==> config.mk <==
export PLATFORM = ihp-sg13g2
export DESIGN_NAME = event_serializer
export DESIGN_NICKNAME = d
export VERILOG_FILES = /design/src/rtl/event_serializer.sv
export SDC_FILE = /design/constraint.sdc
export NUM_CORES = 1
export LEC_CHECK = 0
export BUFFER_PORTS_ARGS = -buffer_cell sg13g2_buf_4
export CORE_MARGIN = 20
export CORE_UTILIZATION = 30
export CTS_CLUSTER_DIAMETER = 40
export DETAILED_ROUTE_END_ITERATION = 6
export GPL_TIMING_DRIVEN = 1
export PLACE_DENSITY = 0.46
export SYNTH_ARGS = -nofsm -noshare
export SYNTH_HDL_FRONTEND = slang
export SYNTH_SLANG_ARGS = --single-unit
==> constraint.sdc <==
create_clock -name clk -period 1.76 [get_ports clk]
set_clock_uncertainty 0.15 [all_clocks]
set_input_delay 0.176 -clock clk [delete_from_list [all_inputs] [get_ports clk]]
set_output_delay 0.176 -clock clk [all_outputs]
set_load 0.05 [all_outputs]
==> src/rtl/event_serializer.sv <==
// event_serializer
//   Buffers filtered DVS events in a small FIFO. Each event leaves as a
//   4-byte packet on an 8-bit valid/ready byte stream. The upstream filter
//   cannot be stalled, so an event that arrives while the FIFO is full is
//   dropped and counted.
//
// Ports
//   clk, rst            rising-edge clock, asynchronous active-high reset
//   in_valid            an event is present this cycle
//   x_in, y_in, t_in    event coordinates and timestamp (8 bits each)
//   p_in                event polarity
//   dout, dout_valid    stream byte and its valid flag
//   dout_ready          the sink accepts the current byte
//   dout_last           the current byte is the last byte of its packet
//   level               FIFO occupancy, 0..DEPTH
//   overflow            sticky flag, set once any event has been dropped
//   drop_cnt            count of dropped events, saturates at 255
//
// Packet: {4'b1010,3'b000,p}, x, y, t (dout_last=1 on t)
//
// FSM states
//   state  | meaning
//   S_IDLE | nothing in flight, dout_valid=0; pops the head when FIFO non-empty
//   S_SEND | hold register being streamed, byte index idx_q on dout
module event_serializer #(
  parameter int DEPTH = 4,
  parameter int LW    = 3
) (
  input  logic          clk,
  input  logic          rst,
  input  logic          in_valid,
  input  logic [7:0]    x_in,
  input  logic [7:0]    y_in,
  input  logic [7:0]    t_in,
  input  logic          p_in,
  output logic [7:0]    dout,
  output logic          dout_valid,
  input  logic          dout_ready,
  output logic          dout_last,
  output logic [LW-1:0] level,
  output logic          overflow,
  output logic [7:0]    drop_cnt
);

  localparam int            PW      = (DEPTH > 1) ? $clog2(DEPTH) : 1;
  localparam logic [LW-1:0] DEPTH_L = LW'(DEPTH);

  typedef enum logic {S_IDLE = 1'b0, S_SEND = 1'b1} state_t;

  state_t        state_q, state_d;
  logic [1:0]    idx_q, idx_d;
  logic [24:0]   hold_q, hold_d;
  logic [PW-1:0] wr_ptr_q, wr_ptr_d;
  logic [PW-1:0] rd_ptr_q, rd_ptr_d;
  logic [LW-1:0] level_q, level_d;
  logic [7:0]    dout_q, dout_d;
  logic          dout_valid_q, dout_valid_d;
  logic          dout_last_q, dout_last_d;
  logic          overflow_q, overflow_d;
  logic [7:0]    drop_cnt_q, drop_cnt_d;

  logic [24:0]   mem_q [DEPTH];
  logic [24:0]   head;
  logic          fifo_nempty;
  logic          byte_acc;
  logic          pop;
  logic          wr_en;
  logic          drop;

  // Entry layout {p, x, y, t}
  function automatic logic [7:0] pkt_byte(input logic [24:0] e, input logic [1:0] i);
    logic [7:0] b;
    case (i)
      2'd0:    b = {4'b1010, 3'b000, e[24]};
      2'd1:    b = e[23:16];
      2'd2:    b = e[15:8];
      default: b = e[7:0];
    endcase
    return b;
  endfunction

  assign head        = mem_q[rd_ptr_q];
  assign fifo_nempty = (level_q != '0);
  assign byte_acc    = dout_valid_q && dout_ready;

  // State register (also holds the registered outputs and FIFO bookkeeping)
  always_ff @(posedge clk or posedge rst) begin
    if (rst) begin
      state_q      <= S_IDLE;
      idx_q        <= '0;
      hold_q       <= '0;
      wr_ptr_q     <= '0;
      rd_ptr_q     <= '0;
      level_q      <= '0;
      dout_q       <= '0;
      dout_valid_q <= 1'b0;
      dout_last_q  <= 1'b0;
      overflow_q   <= 1'b0;
      drop_cnt_q   <= '0;
    end else begin
      state_q      <= state_d;
      idx_q        <= idx_d;
      hold_q       <= hold_d;
      wr_ptr_q     <= wr_ptr_d;
      rd_ptr_q     <= rd_ptr_d;
      level_q      <= level_d;
      dout_q       <= dout_d;
      dout_valid_q <= dout_valid_d;
      dout_last_q  <= dout_last_d;
      overflow_q   <= overflow_d;
      drop_cnt_q   <= drop_cnt_d;
    end
  end

  // FIFO storage carries no reset; contents are only read below level_q.
  always_ff @(posedge clk) begin
    if (wr_en) begin
      mem_q[wr_ptr_q] <= {p_in, x_in, y_in, t_in};
    end
  end

  // Next-state logic; pop happens only from IDLE or when byte3 is accepted.
  always_comb begin
    state_d = state_q;
    pop     = 1'b0;
    case (state_q)
      S_IDLE: begin
        if (fifo_nempty) begin
          pop     = 1'b1;
          state_d = S_SEND;
        end
      end
      S_SEND: begin
        if (byte_acc && (idx_q == 2'd3)) begin
          if (fifo_nempty) begin
            pop = 1'b1;
          end else begin
            state_d = S_IDLE;
          end
        end
      end
      default: state_d = S_IDLE;
    endcase
  end

  // Output / datapath logic. The next byte is computed one cycle ahead so
  // dout comes straight from a flop.
  always_comb begin
    idx_d        = idx_q;
    hold_d       = hold_q;
    dout_d       = dout_q;
    dout_valid_d = dout_valid_q;
    dout_last_d  = dout_last_q;

    if (pop) begin
      hold_d       = head;
      idx_d        = 2'd0;
      dout_d       = pkt_byte(head, 2'd0);
      dout_valid_d = 1'b1;
      dout_last_d  = 1'b0;
    end else if (state_q == S_SEND && byte_acc) begin
      if (idx_q == 2'd3) begin
        idx_d        = 2'd0;
        dout_d       = '0;
        dout_valid_d = 1'b0;
        dout_last_d  = 1'b0;
      end else begin
        idx_d        = idx_q + 2'd1;
        dout_d       = pkt_byte(hold_q, idx_q + 2'd1);
        dout_last_d  = (idx_q == 2'd2);
      end
    end
  end

  // FIFO write/drop bookkeeping. A full FIFO still accepts an event when a
  // pop frees a slot on the same edge.
  always_comb begin
    wr_en      = in_valid && ((level_q != DEPTH_L) || pop);
    drop       = in_valid && !wr_en;
    wr_ptr_d   = wr_en ? wr_ptr_q + PW'(1) : wr_ptr_q;
    rd_ptr_d   = pop   ? rd_ptr_q + PW'(1) : rd_ptr_q;
    level_d    = level_q;
    case ({wr_en, pop})
      2'b10:   level_d = level_q + LW'(1);
      2'b01:   level_d = level_q - LW'(1);
      default: level_d = level_q;
    endcase
    overflow_d = overflow_q || drop;
    drop_cnt_d = (drop && drop_cnt_q != 8'hFF) ? drop_cnt_q + 8'd1 : drop_cnt_q;
  end

  assign dout       = dout_q;
  assign dout_valid = dout_valid_q;
  assign dout_last  = dout_last_q;
  assign level      = level_q;
  assign overflow   = overflow_q;
  assign drop_cnt   = drop_cnt_q;

endmodule
# --- Word level (Yosys, flattened, before mapping) ---
# Memories as Yosys holds them, arrays and structs flattened.
# Index checks and enable logic that the tools add are counted.
# W data, S select, Z words.
classes:
  add_sub_neg: 6
  mul: 0
  n_div: 0
  order_cmp: 0
  n_eq_ne: 8
  shift: 0
  n_mux: 21
  bitwise_logic: 1
  n_reduce_logical: 15
op_table:
  columns: ["cell", "n"]
  rows:
  - ["$mux W8", 3]
  - ["$pmux W8 S3", 1]
  - ["$mux W1", 11]
  - ["$add A8 B1 Y8 const B", 1]
  - ["$eq A2 B2 Y1 const B", 4]
  - ["$ne A8 B8 Y1 const B", 1]
  - ["$add A2 B1 Y2 const B", 3]
  - ["$logic_and A1 B1 Y1", 6]
  - ["$mux W2", 3]
  - ["$pmux W3 S2", 1]
  - ["$reduce_bool A2 Y1", 3]
  - ["$eq A2 B1 Y1 const B", 2]
  - ["$pmux W1 S2", 2]
  - ["$add A3 B1 Y3 const B", 1]
  - ["$ne A3 B3 Y1 const B", 1]
  - ["$reduce_bool A3 Y1", 1]
  - ["$sub A3 B1 Y3 const B", 1]
  - ["$logic_not A2 Y1", 1]
  - ["$logic_or A1 B1 Y1", 2]
  - ["$reduce_and A2 Y1", 1]
  - ["$logic_not A1 Y1", 1]
  - ["$not A1 Y1", 1]
totals:
  register_bits: 54
  latch_bits: 0
  ram_bits: 100
  rom_bits: 0
  in_bits: 29
  out_inout_bits: 22
  word_cells: 63
  n_memories: 1
mem_list:
  columns: ["memory", "depth", "width", "read_ports", "rd_clocked_by_memory_dff", "write_ports", "line", "rtl"]
  rows:
  - ["mem_q", 4, 25, 1, 0, 1, "62", "logic [24:0] mem_q [DEPTH];"]

# --- Logic depth before layout (Yosys ltp) ---
# Gate-level depths: netlist of run 1.
logic_depth:
  ltp_word: 9
  ltp_mapped: 9
  mapped_depth_nobuf: 4

# --- Worst setup path before layout of run 1 ---
# OpenSTA, ideal clock, no wires.
synth_path:
  kind: "register to register"
  from: "reg dout_valid_q (netlist: dout_valid)"
  to: "mem mem_q[3][10]"
  setup_ps: 122
  arrival_time_ps: 1228
  setup_slack_ps: 261
  stages_incl_launch_ff: 9
  n_path_buf: 4
  path_cell_list: "dfrbpq_1 -> nand4_1 -> buf_4 -> nand4_1 -> buf_2 -> and4_1 -> buf_8 -> buf_8 -> mux2_1"
synth_between:
  elab_chain_len: 8
synth_rtl:
  columns: ["item", "line", "rtl"]
  rows:
  - ["start: declaration", "57", "logic dout_valid_q, dout_valid_d;"]
  - ["start signal: assignment", "108", "dout_valid_q <= dout_valid_d;"]
  - ["$logic_and A1 B1 Y1", "84", "assign byte_acc = dout_valid_q && dout_ready;"]
  - ["$logic_and A1 B1 Y1", "134", "if (byte_acc && (idx_q == 2'd3)) begin"]
  - ["$mux W1", "134", null]
  - ["$pmux W1 S2", "126", "case (state_q)"]
  - ["$logic_or A1 B1 Y1", "178", "wr_en = in_valid && ((level_q != DEPTH_L) || pop);"]
  - ["$logic_and A1 B1 Y1", "178", null]
  - ["$mux W1", "117", "if (wr_en) begin"]
  - ["$mux W1 (implied by the code)", "118", "mem_q[wr_ptr_q] <= {p_in, x_in, y_in, t_in};"]
  - ["end: declaration", "62", null]
# No other way between the ends.

# --- Worst setup path in the final report of run 1 ---
layout_path:
  from: "reg level_q[2] (netlist: level[2])"
  to: "mem mem_q[1][20]"
layout_between:
  elab_chain_len: 8
  elab_cells_between_ends: 9
  classes_between: "1 x eq/ne; 5 x mux; 3 x reduce/logical"
layout_rtl:
  columns: ["item", "line", "rtl"]
  rows:
  - ["start: declaration", "55", "logic [LW-1:0] level_q, level_d;"]
  - ["start signal: assignment", "106", "level_q <= level_d;"]
  - ["$reduce_bool A3 Y1", "83", "assign fifo_nempty = (level_q != '0);"]
  - ["$mux W1", "128, 135", null]
  - ["$mux W1", "134", null]
  - ["$pmux W1 S2", "126", null]
  - ["$logic_or A1 B1 Y1 *", "178", null]
  - ["$logic_and A1 B1 Y1 *", "178", null]
  - ["$mux W1 *", "117", null]
  - ["$mux W1 (implied by the code) *", "118", null]
# Every way passes the cells marked *; elsewhere a longest branch is shown, timed or not.

==> results of run 1 <==
==> cells by family (layout without fill, tap and decap cells) <==
kind of cell	count (synthesis)	in the layout
XOR/XNOR	7	7
multiplexers	164	164
other	1	100
AO/OA/AOI/OAI	32	32
buffers and inverters	45	197
flip-flops	153	153
AND/OR/NAND/NOR	60	60
==> through the flow <==
stage          worst slack [ps]  hold WS (ps)  std cells  total power, W
6_report                  117.0         147.1        713         0.01534
5_1_grt                   16.97         162.1        713         0.01606
4_1_cts                   105.3         152.5        713         0.01551
3_5_place_dp              116.5         143.2        629         0.01155
3_3_place_gp              187.0         126.5        629         0.01150
2_1_floorplan             260.7         127.1        561         0.01051
==> synthesized netlist by cell type (all sizes together) <==
cell / count
a21oi: 5
xnor2: 4
nor2b: 1
nor4: 3
or2: 1
nand3: 8
nand2b: 3
nor2: 10
a21o: 5
or3: 1
mux4: 25
and4: 3
o21ai: 10
a221oi: 2
a22oi: 10
buf: 33
xor2: 3
nand2: 16
mux2: 139
nand4: 7
dfrbpq: 153
tiehi: 1
inv: 12
nor3: 6
and3: 1
==> area by class of cell <==
cell class | instances | area (um^2) | area share, %
sequential | 153 | 7495 | 47.01
multi-input combinational | 263 | 4456 | 27.95
timing repair buffer | 129 | 1658 | 10.40
clock buffer | 49 | 1504 | 9.434
tie | 100 | 725.8 | 4.552
inverter | 12 | 65.32 | 0.4097
clock inverter | 7 | 38.10 | 0.2390
==> state kept, by name, summed over array words and instances (netlist names), 2 cells and up <==
register	flops
mem_q	100
dout	8
idx_q	2
level	3
rd_ptr_q	2
wr_ptr_q	2
drop_cnt	8
hold_q	24
==> worst min-delay path by stage <==
stage                       startpoint                      end  slack, ps  cells past startpoint
2_1_floorplan  wr_ptr_q[1]$_DFFE_PP0P_  wr_ptr_q[1]$_DFFE_PP0P_        130                      1
6_report           dout[1]$_DFFE_PP0P_      dout[1]$_DFFE_PP0P_        150                      2
3_3_place_gp        overflow$_DFF_PP0_       overflow$_DFF_PP0_        130                      2
5_1_grt            dout[7]$_DFFE_PP0P_      dout[7]$_DFFE_PP0P_        160                      2
4_1_cts            dout[1]$_DFFE_PP0P_      dout[1]$_DFFE_PP0P_        150                      2
3_5_place_dp        overflow$_DFF_PP0_       overflow$_DFF_PP0_        140                      2
==> where the power goes <==
part,switching (W),internal [W]
Clock,0.00117,0.00270
Combinational,0.00156,0.00226
Sequential,0.000649,0.00700
==> metal layers <==
layer   part of all wire (%)  GRT usage (%)
Metal2                    53          12.08
Metal3                    46          8.366
Metal4                  0.69              0
Metal5                     0              0
==> worst max-delay path: stages, from the launching register on <==
cell and delay [ps]:
dfrbpq_1 220, nor2b_2 150, nand4_1 310, nand4_1 160
buf_2 190, buf_4 170, mux2_1 170
==> cells in the final DEF, fill, tap and decap left out, drive strengths merged <==
master / netlist / final
and3: 1 / 1
or2: 1 / 1
a221oi: 2 / 2
buf: 33 / 150
xnor2: 4 / 4
nor2b: 1 / 1
mux4: 25 / 25
a21oi: 5 / 5
nand2b: 3 / 3
dlygate4sd3: 0 / 28
nor4: 3 / 3
a21o: 5 / 5
and4: 3 / 3
o21ai: 10 / 10
a22oi: 10 / 10
nand2: 16 / 16
inv: 12 / 19
nand3: 8 / 8
tiehi: 1 / 100
nor2: 10 / 10
dfrbpq: 153 / 153
or3: 1 / 1
mux2: 139 / 139
xor2: 3 / 3
nand4: 7 / 7
nor3: 6 / 6
==> what timing repair did <==
item,4_1_cts,5_1_grt
hold buffers,28,0
setup buffers,0,0
endpoints found under the hold margin,108,0
==> flow_summary_export.csv, run 1 <==
group,metric,value,unit
status,status,"complete, but fails checks",
status,violations,"max-fanout violations",
synth,synth_top_area_share,60.05,%
cells_and_area,antennaDiodeCount,0,
cells_and_area,nets,737,
setup_path,reg2reg_to,"mem_q[1][20]$_DFFE_PP_",
floorplan,tap-cell-count,0,
synth,synth_simple_gate_area_share,4.346,%
route,routed_via_density,5.710,
clock_tree,path_clk_slew,30,ps
route,drc_errors,0,
timing,setup-violations-final,0,
route,wirelength,21450,um
route,drtIter0Drc,100,
timing,hold_violations,0,
route,drt-metal2-wl,11470,um
cells_and_area,area_delta_synth_final,27.72,%
setup_path,critical_path_class,"reg2reg",
setup_path,startpoint,"level[2]$_DFFE_PP0P_",
timing,fin_setup_tns,0,ps
clock_tree,tritoncts,"built",
timing,tightest_slew,408.9,ps
route,wl_per_cell,30.08,um
floorplan,core_area,40770,um^2
place,numPortBuffers,50,
pwr,leakagePower,1680,nW
timing,max_freq,608.7,MHz
synth,synth_area,12480,um^2
route,num_vias,4071,
setup_path,reg2reg_from,"level[2]$_DFFE_PP0P_",
synth,synthCells,462,
cells_and_area,final_cell_area,15940,um^2
synth,synth-xor-area-share,0.8140,%
timing,rsz0062_at_grt,"false",
setup_path,crit_arrival,1740,ps
setup_path,cp_max_fo,8,
global_routing,antenna_found_initial,0,
clock_tree,clockBufferDepth,3,
place,placed_area,13940,um^2
clock_tree,cts_sinks,153,
synth,synth_compound_area_share,2.701,%
synth,synth_area_per_cell,27.02,um^2
timing,fin_crit_sh,93.35,%
timing,drv_fanout,1,
floorplan,die_y,244.0,um
setup_path,r2r_slack,120,ps
cells_and_area,post-route-util,39.10,%
setup_path,reg2reg_depth,6,
synth,synth_seq_cells,153,
cells_and_area,drive_above_1_share,17.39,%
synth,synth_cell_type_count,28,
floorplan,rows,53,
place,place_congestion,0.4685,
synth,synth_comb_area_leader,"multiplexers",
timing,maxSlewHeadroom,83.69,%
worst_hold_path,hp-class,"reg2reg",
global_routing,grt_pass1_vias,4707,
pwr,power_density,961.9,nW/um^2
global_routing,overflow,0,
floorplan,start_util,30.62,%
global_routing,grt_max_degree,17,
clock_tree,cts-buffers-inserted,49,
global_routing,grt_usage,5.019,%
synth,ys_warn_count,1,
route,wl_metal4,147,um
floorplan,die-area,59530,um^2
synth,ys_top_cells_by_area,"dfrbpq_1 (60%), mux2_1 (20%), mux4_1 (7.6%)",
clock_tree,root_buffer,"buf_8",
global_routing,grt_pass1_wl,33610,um
setup_path,cp-endpoint,"mem_q[1][20]$_DFFE_PP_",
setup_path,crit_path_start_kind,"flop",
floorplan,io_pins,51,
clock_tree,clk_latency,370,ps
clock_tree,htreeDepth,5,
clock_tree,post_cts_resize_count,0,
cells_and_area,n_fill_cell,2419,
synth,synth_top_area_cell,"dfrbpq_1",
synth,ys_seq_area_share,60.05,%
route,detail-route-antenna-nets,0,
setup_path,cp.required,1860,ps
timing,fin_crit,1643,ps
synth,muxShareOfSynthArea,27.84,%
setup_path,cp-end-kind,"flop",
run,cap_violations,0,
route,wl_metal3,9836,um
place,place_hpwl,16290,um
route,dr.pass1.iters,4,
timing,slew_violations,0,
pwr,irDropWorstVdd,10.88,mV
floorplan,die_x,244.0,um
Power figures use the tool's default switching activity.
==> run 2: changes to the inputs <==
--- a/config.mk
+++ b/config.mk
@@ -8,2 +8,3 @@
 export BUFFER_PORTS_ARGS = -buffer_cell sg13g2_buf_4
+export CORE_ASPECT_RATIO = 0.5
 export CORE_MARGIN = 20
==> constraint.sdc (replaced) <==
create_clock -name clk -period 1.76 [get_ports clk]
set_clock_uncertainty 0.15 [all_clocks]
set_input_delay 0.264 -clock clk [delete_from_list [all_inputs] [get_ports clk]]
set_output_delay 0.264 -clock clk [all_outputs]
set_load 0.05 [all_outputs]
==> flow_summary_export.csv, run 2 (synthesis results as in run 1) <==
group,metric,value,unit
route,wirelength,21190,um
pwr,power_density,1040,nW/um^2
setup_path,crit_arrival,1610,ps
setup_path,cp_max_fo,6,
clock_tree,root_buffer,"buf_16",
timing,max_freq,623.7,MHz
worst_hold_path,holdPathStages,2,
route,wl_per_cell,30.98,um
setup_path,critical_path_class,"reg2reg",
setup_path,cp_slowest_cell,"nand4_1",
place,place_hpwl,15550,um
timing,fin_setup_tns,0,ps
floorplan,start_util,30.99,%
floorplan,io_pins,51,
timing,tightest_slew,331.5,ps
timing,setup-violations-final,0,
status,violations,"max-fanout violations",
setup_path,r2r_slack,160,ps
cells_and_area,nets,708,
setup_path,cp.required,1770,ps
cells_and_area,area_delta_synth_final,30.55,%
cells_and_area,drive_above_1_share,18.86,%
setup_path,crit_path_start_kind,"flop",
clock_tree,post_cts_resize_count,0,
worst_hold_path,holdPathEnd,"mem_q[2][23]$_DFFE_PP_",
clock_tree,cts_sinks,153,
route,drt-metal2-wl,11140,um
floorplan,rows,37,
cells_and_area,final_cell_area,16300,um^2
timing,slew_violations,0,
clock_tree,postCtsSetupRepairBufs,0,
floorplan,die_x,328.5,um
timing,rsz0062_at_grt,"false",
clock_tree,tritoncts,"built",
cells_and_area,antennaDiodeCount,0,
run,cap_violations,0,
timing,fin_crit_sh,91.09,%
cells_and_area,post-route-util,40.46,%
global_routing,grt_pass1_vias,4565,
worst_hold_path,worstHoldStart,"x_in[7]",
setup_path,cp-end-kind,"flop",
route,drc_errors,0,
setup_path,crit_chain,"nor2b_2 -> nand4_1 -> nand4_1 -> buf_2 -> buf_2 -> mux2_1",
status,status,"complete, but fails checks",
global_routing,antenna_found_initial,0,
setup_path,reg2reg_depth,6,
pwr,leakagePower,1638,nW
place,place_congestion,0.4584,
pwr,p_total,0.01695,W
clock_tree,path_clk_slew,20,ps
clock_tree,postCtsHoldBufs,0,
place,numPortBuffers,50,
global_routing,grt_usage,4.799,%
route,drtIter0Drc,118,
clock_tree,cts-buffers-inserted,49,
worst_hold_path,hp-class,"in2reg",
pwr,irDropWorstVdd,6.289,mV
global_routing,overflow,0,
clock_tree,htreeDepth,5,
cells_and_area,final_common_cell,"dfrbpq_1",
route,num_vias,3952,
timing,hold_violations,0,
setup_path,reg2reg_from,"level[2]$_DFFE_PP0P_",
clock_tree,clockBufferDepth,3,
timing,worst_hold_slack,36.81,ps
route,detail-route-antenna-nets,0,
setup_path,slowest_delay,310,ps
route,dr.pass1.iters,4,
floorplan,die-area,60520,um^2
timing,maxSlewHeadroom,86.78,%
cells_and_area,largest_register_ffs,100,
global_routing,grt_max_degree,17,
place,placed_area,14040,um^2
cells_and_area,largestRegisters,"mem_q: 100 flops, hold_q: 24 flops",
route,routed_via_density,5.778,
route,wl_metal4,16,um
cells_and_area,layout_common_cells,"dfrbpq_1 (153), mux2_1 (139), tiehi (100)",
clock_tree,clk_latency,280,ps
setup_path,reg2reg_to,"mem_q[1][10]$_DFFE_PP_",
route,wl_metal3,10040,um
floorplan,tap-cell-count,0,
cells_and_area,regMostFlops,"mem_q",
global_routing,grt_pass1_wl,32950,um
timing,drv_fanout,1,
floorplan,core_area,40280,um^2
timing,fin_crit,1603,ps
floorplan,die_y,184.2,um
==> run 2: cell count changes in the layout (fill, tap and decap cells not counted), sizes merged <==
cell / previous run / this run
dlygate4sd3: 28 / 0
buf: 150 / 149
==> run 2: worst max-delay path, delay by kind of cell, from the launching register on <==
family	cells	cell delay, ps
buf+inv	2	310
mux	1	180
simple gates	3	610
flops	1	220
==> run 2: worst max-delay path by stage <==
stage	start	end	slack [ps]	cells past startpoint
2_1_floorplan	rst	dout[0]$_DFFE_PP0P_	210	1
3_3_place_gp	dout_ready	mem_q[0][12]$_DFFE_PP_	170	7
3_5_place_dp	dout_ready	mem_q[1][11]$_DFFE_PP_	140	7
4_1_cts	level[2]$_DFFE_PP0P_	mem_q[1][17]$_DFFE_PP_	150	6
5_1_grt	level[2]$_DFFE_PP0P_	mem_q[0][18]$_DFFE_PP_	10	6
6_report	level[2]$_DFFE_PP0P_	mem_q[1][10]$_DFFE_PP_	160	6
==> run 2: report_power, final <==
| group | internal [W] | switching, W |
|---|---|---|
| clock network | 0.00404 | 0.00142 |
| logic | 0.00229 | 0.00155 |
| registers | 0.00700 | 0.000643 |
| total | 0.0133 | 0.00362 |
==> run 2: area by class of cell <==
| type | instances | area (um^2) |
|---|---|---|
| Fill cell | 2375 | 23980 |
| Sequential cell | 153 | 7495 |
| Multi-Input combinational cell | 263 | 4456 |
| Clock buffer | 49 | 2223 |
| Timing Repair Buffer | 100 | 1294 |
| Tie cell | 100 | 725.8 |
| Inverter | 12 | 65.32 |
| Clock inverter | 7 | 38.10 |
==> run 2: per-layer routing <==
layer   GRT usage, %  vias up  part of all wire, %
Metal1             -     2186                    -
Metal2         10.96     1760                   53
Metal3         8.485        6                   47
Metal4             0        0                0.075
Metal5             0        -                    0
==> run 2: stage by stage <==
stage | worst slack (ps) | instances
2_1_floorplan | 210.2 | 561
3_3_place_gp | 165.8 | 628
3_5_place_dp | 135.6 | 628
4_1_cts | 151.2 | 684
5_1_grt | 14.93 | 684
6_report | 156.8 | 684
